## config.mk

```make
export PLATFORM = ihp-sg13g2
export DESIGN_NAME = pifo_calendar_array_v0_3
export DESIGN_NICKNAME = d
export VERILOG_FILES = /design/src/rtl/pifo_calendar_array_v0_3_pkg.sv /design/src/rtl/pifo_calendar_array_v0_3_cell.sv /design/src/rtl/pifo_calendar_array_v0_3.sv
export SDC_FILE = /design/constraint.sdc
export NUM_CORES = 2
export LEC_CHECK = 0
export ABC_AREA = 1
export BUFFER_PORTS_ARGS = -buffer_cell sg13g2_buf_2
export CAP_MARGIN = 20
export CORE_AREA = 25 25 534 537
export DETAILED_ROUTE_END_ITERATION = 12
export DIE_AREA = 0 0 559 562
export PLACE_DENSITY_LB_ADDON = 0.25
export SKIP_LAST_GASP = 1
export SLEW_MARGIN = 20
export SYNTH_ARGS = -nofsm -noshare
export SYNTH_HDL_FRONTEND = slang
export SYNTH_SLANG_ARGS = --single-unit
```

## constraint.sdc

```tcl
create_clock -name clk -period 14.1 [get_ports clk]
set_input_delay 2.115 -clock clk [delete_from_list [all_inputs] [get_ports clk]]
set_output_delay 2.115 -clock clk [all_outputs]
set_load 0.05 [all_outputs]
```

## src/rtl/pifo_calendar_array_v0_3_pkg.sv

```systemverilog
// Shared definitions for the PIFO calendar array: default geometry, cell
// operation codes, and the rank extract / compare helpers.
package pifo_pkg;

  localparam int ELEMENT_WIDTH_DEF       = 32;
  localparam int RANK_WIDTH_DEF          = 19;
  localparam int RANK_START_POS_DEF      = 12;
  localparam int PIFO_INFO_VALID_POS_DEF = 31;
  localparam int EXT_W                   = 64;

  typedef enum logic [2:0] {
    OP_HOLD   = 3'd0,
    OP_INS    = 3'd1,
    OP_POP    = 3'd2,
    OP_INSPOP = 3'd3,
    OP_CPU    = 3'd4
  } cell_op_e;

  function automatic logic [EXT_W-1:0] rank_extract(input logic [EXT_W-1:0] elem,
                                                    input int unsigned start,
                                                    input int unsigned width);
    logic [EXT_W-1:0] mask;
    mask = (width >= EXT_W) ? {EXT_W{1'b1}} : ((64'd1 << width) - 64'd1);
    return (elem >> start) & mask;
  endfunction

  function automatic logic rank_greater(input logic [EXT_W-1:0] a,
                                        input logic [EXT_W-1:0] b);
    return a > b;
  endfunction

endpackage

```

## src/rtl/pifo_calendar_array_v0_3_cell.sv

```systemverilog
// One PIFO slot: holds an element, reports whether it sits at/after the
// insert position, and selects its next value from its neighbours.
module pifo_calendar_cell
  import pifo_pkg::*;
#(
  parameter int ELEMENT_WIDTH       = ELEMENT_WIDTH_DEF,
  parameter int RANK_WIDTH          = RANK_WIDTH_DEF,
  parameter int RANK_START_POS      = RANK_START_POS_DEF,
  parameter int PIFO_INFO_VALID_POS = PIFO_INFO_VALID_POS_DEF,
  parameter bit IS_HEAD             = 1'b0
) (
  input  logic                     clk,
  input  logic                     rst,
  input  cell_op_e                 op_i,
  input  logic [ELEMENT_WIDTH-1:0] ins_data_i,
  input  logic [ELEMENT_WIDTH-1:0] cpu_data_i,
  input  logic [ELEMENT_WIDTH-1:0] prev_data_i,
  input  logic [ELEMENT_WIDTH-1:0] next_data_i,
  input  logic                     prev_after_i,
  input  logic                     next_after_i,
  output logic                     after_o,
  output logic [ELEMENT_WIDTH-1:0] data_o
);

  logic [ELEMENT_WIDTH-1:0] data_q, data_d;

  // Empty slots and strictly larger ranks lie at or beyond the insert point,
  // so equal ranks stay ahead of the newcomer.
  always_comb begin
    after_o = ~data_q[PIFO_INFO_VALID_POS] |
              rank_greater(rank_extract(EXT_W'(data_q), RANK_START_POS, RANK_WIDTH),
                           rank_extract(EXT_W'(ins_data_i), RANK_START_POS, RANK_WIDTH));
  end

  always_comb begin
    data_d = data_q;
    case (op_i)
      OP_INS:    data_d = after_o ? (prev_after_i ? prev_data_i : ins_data_i) : data_q;
      OP_POP:    data_d = next_data_i;
      // Position is judged against the survivors: slot i+1 moves in unless
      // it is already past the insert point.
      OP_INSPOP: begin
        if (!next_after_i) begin
          data_d = next_data_i;
        end else if (IS_HEAD || !after_o) begin
          data_d = ins_data_i;
        end else begin
          data_d = data_q;
        end
      end
      OP_CPU:    data_d = cpu_data_i;
      default:   data_d = data_q;
    endcase
  end

  always_ff @(posedge clk or posedge rst) begin
    if (rst) begin
      data_q <= '0;
    end else begin
      data_q <= data_d;
    end
  end

  assign data_o = data_q;

endmodule

```

## src/rtl/pifo_calendar_array_v0_3.sv

```systemverilog
// Register-based PIFO ordered by rank, single-cycle insert/pop.
// Optional CPU slot-write port enabled by defining PIFO_CPU_WRITE_EN.
module pifo_calendar_array_v0_3
  import pifo_pkg::*;
#(
  parameter int ELEMENT_WIDTH       = ELEMENT_WIDTH_DEF,
  parameter int RANK_WIDTH          = RANK_WIDTH_DEF,
  parameter int RANK_START_POS      = RANK_START_POS_DEF,
  parameter int PIFO_INFO_VALID_POS = PIFO_INFO_VALID_POS_DEF,
  parameter int DEPTH               = 16,
  localparam int CW = $clog2(DEPTH + 1),
  localparam int AW = $clog2(DEPTH)
) (
  input  logic                     clk,
  input  logic                     rst,
  input  logic                     in_insert_valid,
  input  logic [ELEMENT_WIDTH-1:0] in_insert_data,
  output logic                     out_insert_ready,
  input  logic                     in_pop,
  output logic                     out_pop_valid,
  output logic [ELEMENT_WIDTH-1:0] out_pop_data,
  output logic [CW-1:0]            out_count,
  output logic                     out_full,
  output logic                     out_empty,
`ifdef PIFO_CPU_WRITE_EN
  input  logic                     in_cpu_wr,
  input  logic [AW-1:0]            in_cpu_addr,
  input  logic [ELEMENT_WIDTH-1:0] in_cpu_data,
  output logic                     out_cpu_ack,
`endif
  output logic                     out_pop_err
);

  logic [ELEMENT_WIDTH-1:0] slot_s  [DEPTH];
  logic                     after_s [DEPTH];
  cell_op_e                 cell_op_s [DEPTH];
  cell_op_e                 op_s;
  logic                     ins_acc_s, ins_eff_s, pop_acc_s;
  logic                     pop_err_q;
  logic [CW-1:0]            count_s;

  always_comb begin
    count_s = '0;
    for (int i = 0; i < DEPTH; i++) begin
      count_s = count_s + CW'(slot_s[i][PIFO_INFO_VALID_POS]);
    end
  end

  assign out_count        = count_s;
  assign out_empty        = (count_s == '0);
  assign out_full         = (count_s == CW'(DEPTH));
  assign out_pop_valid    = slot_s[0][PIFO_INFO_VALID_POS];
  assign out_pop_data     = slot_s[0];
  assign out_insert_ready = ~out_full | (in_pop & out_pop_valid);
  assign out_pop_err      = pop_err_q;

  // A valid-bit-0 element is still accepted (ins_acc_s) but leaves no trace.
  assign ins_acc_s = in_insert_valid & out_insert_ready;
  assign ins_eff_s = ins_acc_s & in_insert_data[PIFO_INFO_VALID_POS];
  assign pop_acc_s = in_pop & out_pop_valid;

  always_comb begin
    op_s = OP_HOLD;
    case ({ins_eff_s, pop_acc_s})
      2'b10:   op_s = OP_INS;
      2'b01:   op_s = OP_POP;
      2'b11:   op_s = OP_INSPOP;
      default: op_s = OP_HOLD;
    endcase
  end

`ifdef PIFO_CPU_WRITE_EN
  logic cpu_ack_q, cpu_go_s, cpu_wr_s;

  // The ack cycle itself is blocked so a still-held request does not re-fire.
  assign cpu_go_s    = in_cpu_wr & ~cpu_ack_q & ~ins_acc_s & ~pop_acc_s;
  assign cpu_wr_s    = cpu_go_s & (32'(in_cpu_addr) < DEPTH);
  assign out_cpu_ack = cpu_ack_q;

  always_ff @(posedge clk or posedge rst) begin
    if (rst) begin
      cpu_ack_q <= 1'b0;
    end else begin
      cpu_ack_q <= cpu_go_s;
    end
  end

  always_comb begin
    for (int i = 0; i < DEPTH; i++) begin
      if (cpu_wr_s && (in_cpu_addr == AW'(i))) begin
        cell_op_s[i] = OP_CPU;
      end else begin
        cell_op_s[i] = op_s;
      end
    end
  end
`else
  always_comb begin
    for (int i = 0; i < DEPTH; i++) begin
      cell_op_s[i] = op_s;
    end
  end
`endif

  always_ff @(posedge clk or posedge rst) begin
    if (rst) begin
      pop_err_q <= 1'b0;
    end else begin
      pop_err_q <= in_pop & ~out_pop_valid;
    end
  end

  for (genvar g = 0; g < DEPTH; g++) begin : g_cell
    logic                     prev_after_s, next_after_s;
    logic [ELEMENT_WIDTH-1:0] prev_data_s, next_data_s, cpu_data_s;

    if (g == 0) begin : g_head
      assign prev_after_s = 1'b0;
      assign prev_data_s  = '0;
    end else begin : g_body
      assign prev_after_s = after_s[g-1];
      assign prev_data_s  = slot_s[g-1];
    end

    if (g == DEPTH - 1) begin : g_tail
      assign next_after_s = 1'b1;
      assign next_data_s  = '0;
    end else begin : g_inner
      assign next_after_s = after_s[g+1];
      assign next_data_s  = slot_s[g+1];
    end

`ifdef PIFO_CPU_WRITE_EN
    assign cpu_data_s = in_cpu_data;
`else
    assign cpu_data_s = '0;
`endif

    pifo_calendar_cell #(
      .ELEMENT_WIDTH      (ELEMENT_WIDTH),
      .RANK_WIDTH         (RANK_WIDTH),
      .RANK_START_POS     (RANK_START_POS),
      .PIFO_INFO_VALID_POS(PIFO_INFO_VALID_POS),
      .IS_HEAD            (g == 0)
    ) u_cell (
      .clk         (clk),
      .rst         (rst),
      .op_i        (cell_op_s[g]),
      .ins_data_i  (in_insert_data),
      .cpu_data_i  (cpu_data_s),
      .prev_data_i (prev_data_s),
      .next_data_i (next_data_s),
      .prev_after_i(prev_after_s),
      .next_after_i(next_after_s),
      .after_o     (after_s[g]),
      .data_o      (slot_s[g])
    );
  end

endmodule

```

Yosys cells after proc, flatten, opt, wreduce, memory -nomap -nowiden --
Index checks and enable logic that the tools add are counted.
Word-level totals: output and inout port bits 42, bits of input ports 36, ROM bits 0, memories 0, memory bits (writable) 0, bits in latches 0, register bits after elaboration 513
Cells by class: magnitude comparators 16, shift operators 0, bitwise operators 38, add/sub/neg operators 15, equal/unequal tests 11, multiplexer cells 50, reduce and logical (&&, ||, !) cells 7, div/mod/pow operators 0, $mul 0
Operators with widths (number):
- 32-bit one-hot mux with 4 select lines | 15
- 32-bit two-way mux | 33
- 19-bit greater-than comparator | 16
- 32-bit one-hot mux with 3 select lines | 1
- 5-bit by 1-bit adder with 5-bit output | 11
- 1-bit inverter | 17
- 1-bit OR | 17
- 2-bit == test, second input constant | 4
- 2-bit != test, second input constant | 3
- 2-bit one-hot mux with 3 select lines | 1
- 2-bit AND reduction | 3
- 4-bit by 1-bit adder with 5-bit output | 1
- 5-bit == test, second input constant | 1
- 5-bit zero test | 1
- 3-bit by 1-bit adder with 4-bit output | 1
- 1-bit AND | 4
- 2-bit by 1-bit == test with 1-bit output, second input constant | 2
- 4-bit nonzero test | 1
- 2-bit by 1-bit adder with 3-bit output | 1
- 2-bit by 3-bit == test with 1-bit output, second input constant | 1
- 3-bit nonzero test | 1
- 1-bit by 1-bit adder with 2-bit output | 1
- 2-bit OR reduction | 1

Longest topological paths before layout --
word-level depth 26, mapped depth 30, mapped depth without buffers 25

Hierarchy --
Synthesis repeated with hierarchy kept, for this count alone.
Unflattened totals: cell total of the unflattened synthesis 7856, area total of the unflattened synthesis 90292.4 sq um
By module, submodules not included:
- pifo_calendar_cell at g_cell[10].u_cell ... | area an instance 5569.3 sq um, cells each 483, times used 15
- pifo_calendar_cell at g_cell[0].u_cell | area an instance 5625.5 sq um, cells each 484, times used 1
- pifo_calendar_array_v0_3 | area an instance 1126.7 sq um, cells each 127, times used 1

Worst setup path before layout --
No wires, ideal clock.
path type input -> output, from input in_pop, to output out_insert_ready, stages 7, data required time 11.985 ns, setup slack 8.858 ns, data arrival time 3.127 ns, cell sequence buf_1 nand2_1 buf_1 buf_1 buf_1 buf_1 nand2_1
Between the ends: longest elaborated chain between the ends 2
Ends and longest elaborated chain:
- start: declaration | RTL line pifo_calendar_array_v0_3.sv:19 | input logic in_pop,
- 1-bit AND | RTL line pifo_calendar_array_v0_3.sv:54 | assign out_insert_ready = ~out_full | (in_pop & out_pop_valid);
- 1-bit OR | RTL line pifo_calendar_array_v0_3.sv:54
- end: declaration | RTL line pifo_calendar_array_v0_3.sv:18 | output logic out_insert_ready,
Every way passes these cells.

Final worst setup path --
from input in_insert_data[21], to register g_cell[12].u_cell.data_q[8]
Between the ends: longest elaborated chain between the ends 5, elaborated cells on any way between the ends 11, those cells by class order compare (3); mux (5); bitwise (3)
Ends and longest elaborated chain:
- start: declaration | RTL line pifo_calendar_array_v0_3.sv:17 | input logic [ELEMENT_WIDTH-1:0] in_insert_data,
- 19-bit greater-than comparator | RTL line pifo_calendar_array_v0_3_pkg.sv:29 | return a > b;
- 1-bit OR | RTL line pifo_calendar_array_v0_3_cell.sv:30 | after_o = ~data_q[PIFO_INFO_VALID_POS] |
- 32-bit two-way mux
- 32-bit two-way mux (on tied branches)
- 32-bit one-hot mux with 4 select lines (*) | RTL line pifo_calendar_array_v0_3_cell.sv:37 | case (op_i)
- end signal: assignment | RTL line pifo_calendar_array_v0_3_cell.sv:60 | data_q <= data_d;
- end: declaration | RTL line pifo_calendar_array_v0_3_cell.sv:25 | logic [ELEMENT_WIDTH-1:0] data_q, data_d;
Every way passes the cells marked *; elsewhere a longest branch is shown, timed or not. A chain may end at the register's enable or synchronous reset.

==> results.ini <==
[clock_network]
cts_inserted_buffers=82
cts_tree=done
cts.hold.buffers_added=0
cts_max_path_buffers=3
clk_latency_ps=370
cts_resized=0
clk_pin_slew_ps=30
cts.htree.levels=4
clock-sinks=513
postCtsSetupRepairBufs=0
root_buffer=buf_16

[synthesis]
syn_inst=8540
synth_cell_types=31
netlist.area_leader.share_pct=29.5
yosys_warnings=1
synth_nets=8576
seq_area_frac_synth_pct=27.9
synthTopCellsByArea=nand2_1, dfrbpq_1, nand3_1
synth_area_um2=90000
synth-seq-cells=513
post-synth-top-area-cell=nand2_1
postSynthAreaPerCell_um2=10.5

[placement]
dp_hpwl_um=221000
gp_congestion=0.510
portBuffers=77

[worst_setup_path]
crit_buf_inv=8
crit_path_end_kind=register
crit_top_cell=nand2_1
crit_slowest_cell=buf_1
path_class=primary input to register
startpoint_type=primary input
crit_fanout=8
cp.arrival_ps=5930
slowest_delay_ps=330
cp.required_ps=14340
critical-path-top-delay-family=buffers and inverters

[floorplan]
die_w_um=559
core_area_um2=259000
start_util_pct=34.7
ios=78
die_h_um=562
rows=135
dieArea_um2=314000
nWellTaps=0

[grt]
antenna_found_initial=3
grt_pass1_wl_um=405000
grt-ovfl-total=0
first_global_vias=54700
grt_start_max_net_pins=17
grt_use_total_pct=10.9

[timing]
timing.final.crit_period_ps=5690
rsz0062_at_grt=no
drv_fanout=1
worst_slew_pin_slew_ps=513
finalClockSkew_ps=20.3
max_slew_margin_pct=79.5
setup_violations=0
hold_viol=0
post-route-period-util_pct=40.4
finalMaxSlewViolations=0
max_clock_freq_mhz=176
setup-tns-final_ps=0

[finish]
diodes=0
layout-drive-gt1-share_pct=2.15
fillers=17900
nets=8802
syn2layout_area_growth_pct=3.93

[detailed_routing]
vias_per_cell=6.44
drt_iter0_markers=4072
wl_per_cell_um=31.3
drc=0
drtPass1Iterations=5
routed_wl_um=275000
ant_nets=0
via_count=56500

[outcome]
violations=fanout limit
status=finished, violations left

[power]
vdd_drop_max_uv=5980
cellPowerDensity_nw_per_um2=108
p_leak_nw=10600
p_total_w=0.0101

[hold_path]
min_path_type=register to register

[job]
drv_cap=0

routing by layer:
layer   part of all wire (%)  wire [µm]  GRT usage, %  up-vias
Metal1                     -          -             -    28000
Metal2                    48     131000          25.3    26400
Metal3                    47     128000          18.7     2091
Metal4                   5.5      15100         0.271       52
Metal5                  0.20        543        0.0215        -
state kept, by name, summed over array words and instances, names as in the netlist:
| name | cells |
|---|---|
| out_pop_err | 1 |
| g_cell.u_cell.data_o | 512 |
cell usage after synthesis:
library cell     n
buf_4           61
a22oi_1        125
nor2_1         371
inv_1          510
nand3b_1        11
and2_1          18
and3_1           4
buf_2          203
nand2_1       3664
a21oi_2          3
nor2b_1         47
xor2_1           6
a221oi_1        19
a21oi_1        146
nand3_1       1570
buf_16           2
a21o_1           4
xnor2_1         25
nor3_1          74
buf_1          555
nand2b_1        92
o21ai_1        339
dfrbpq_1       513
nand2_2          7
or2_1            2
nand4_1         59
nor2_2           2
nor4_1          33
buf_8           73
inv_4            1
inv_2            1
cell usage in the layout (no fill, tap or decap), drive strengths merged, types with 33 or more instances in the layout:
cell type	synthesis	final
inv	512	513
nor2	373	373
nand2b	92	92
nand2	3671	3671
nor2b	47	47
nor3	74	74
o21ai	339	339
dfrbpq	513	513
a21oi	149	149
nand4	59	59
buf	894	1134
a22oi	125	125
nor4	33	33
nand3	1570	1570
tightest hold or removal path, cell delays in order, from the launching register on:
cell      delay (ps)
dfrbpq_1         180
nand2_1           40
nand2_1           40
power by group:
group | switching, W | internal (W)
combinational | 0.00354 | 0.00162
clock | 0.000530 | 0.00101
sequential | 0.000495 | 0.00286
total | 0.00457 | 0.00549
layout make-up:
type	count	area [µm²]	area share [%]
clock buffer	98	4450	4.75
clock inverter	1	5.44	0.00582
inverter	512	2790	2.99
multi-input combinational	6621	53500	57.2
sequential	513	25100	26.9
timing repair buffer	1036	7660	8.19
worst paths after layout:
kind                                                          start                                  endpoint  slack [ps]  cells after the start
setup / recovery                                 in_insert_data[21]   g_cell[12].u_cell.data_o[8]$_DFFE_PP0P_        8410                     28
hold / removal               g_cell[4].u_cell.data_o[4]$_DFFE_PP0P_    g_cell[4].u_cell.data_o[4]$_DFFE_PP0P_         300                      2
setup reg to reg           g_cell[11].u_cell.data_o[31]$_DFFE_PP0P_  g_cell[13].u_cell.data_o[20]$_DFFE_PP0P_        9500                     22
hold reg to reg              g_cell[4].u_cell.data_o[4]$_DFFE_PP0P_    g_cell[4].u_cell.data_o[4]$_DFFE_PP0P_         300                      2
max in group asynchronous                                       rst   g_cell[0].u_cell.data_o[26]$_DFFE_PP0P_        9700                     11
min in group asynchronous                                       rst    g_cell[8].u_cell.data_o[1]$_DFFE_PP0P_        2130                      2
per-stage QoR:
| step | area [µm²] | cells | util [%] | setup WS [ps] | hold slack (ps) |
|---|---|---|---|---|---|
| floorplan | 90000 | 8540 | - | 3160 | 271 |
| global placement | 89100 | 8682 | 34.3 | 8130 | 283 |
| detailed placement | 89100 | 8682 | 34.3 | 8060 | 285 |
| CTS | 93500 | 8781 | 36.1 | 8570 | 292 |
| global route | 93500 | 8781 | 36.1 | 8160 | 306 |
| finish | 93500 | 8781 | 36.1 | 8410 | 295 |
logic make-up (layout without fill, tap and decap cells):
kind of cell    after synthesis  in the layout  share of synthesized area [%]
flops                       513            513                           27.9
compound gates              636            636                           6.81
buf+inv                    1406           1647                           12.6
simple gates               5954           5954                           52.1
xor+xnor                     31             31                          0.500
Power figures use the tool's default switching activity.
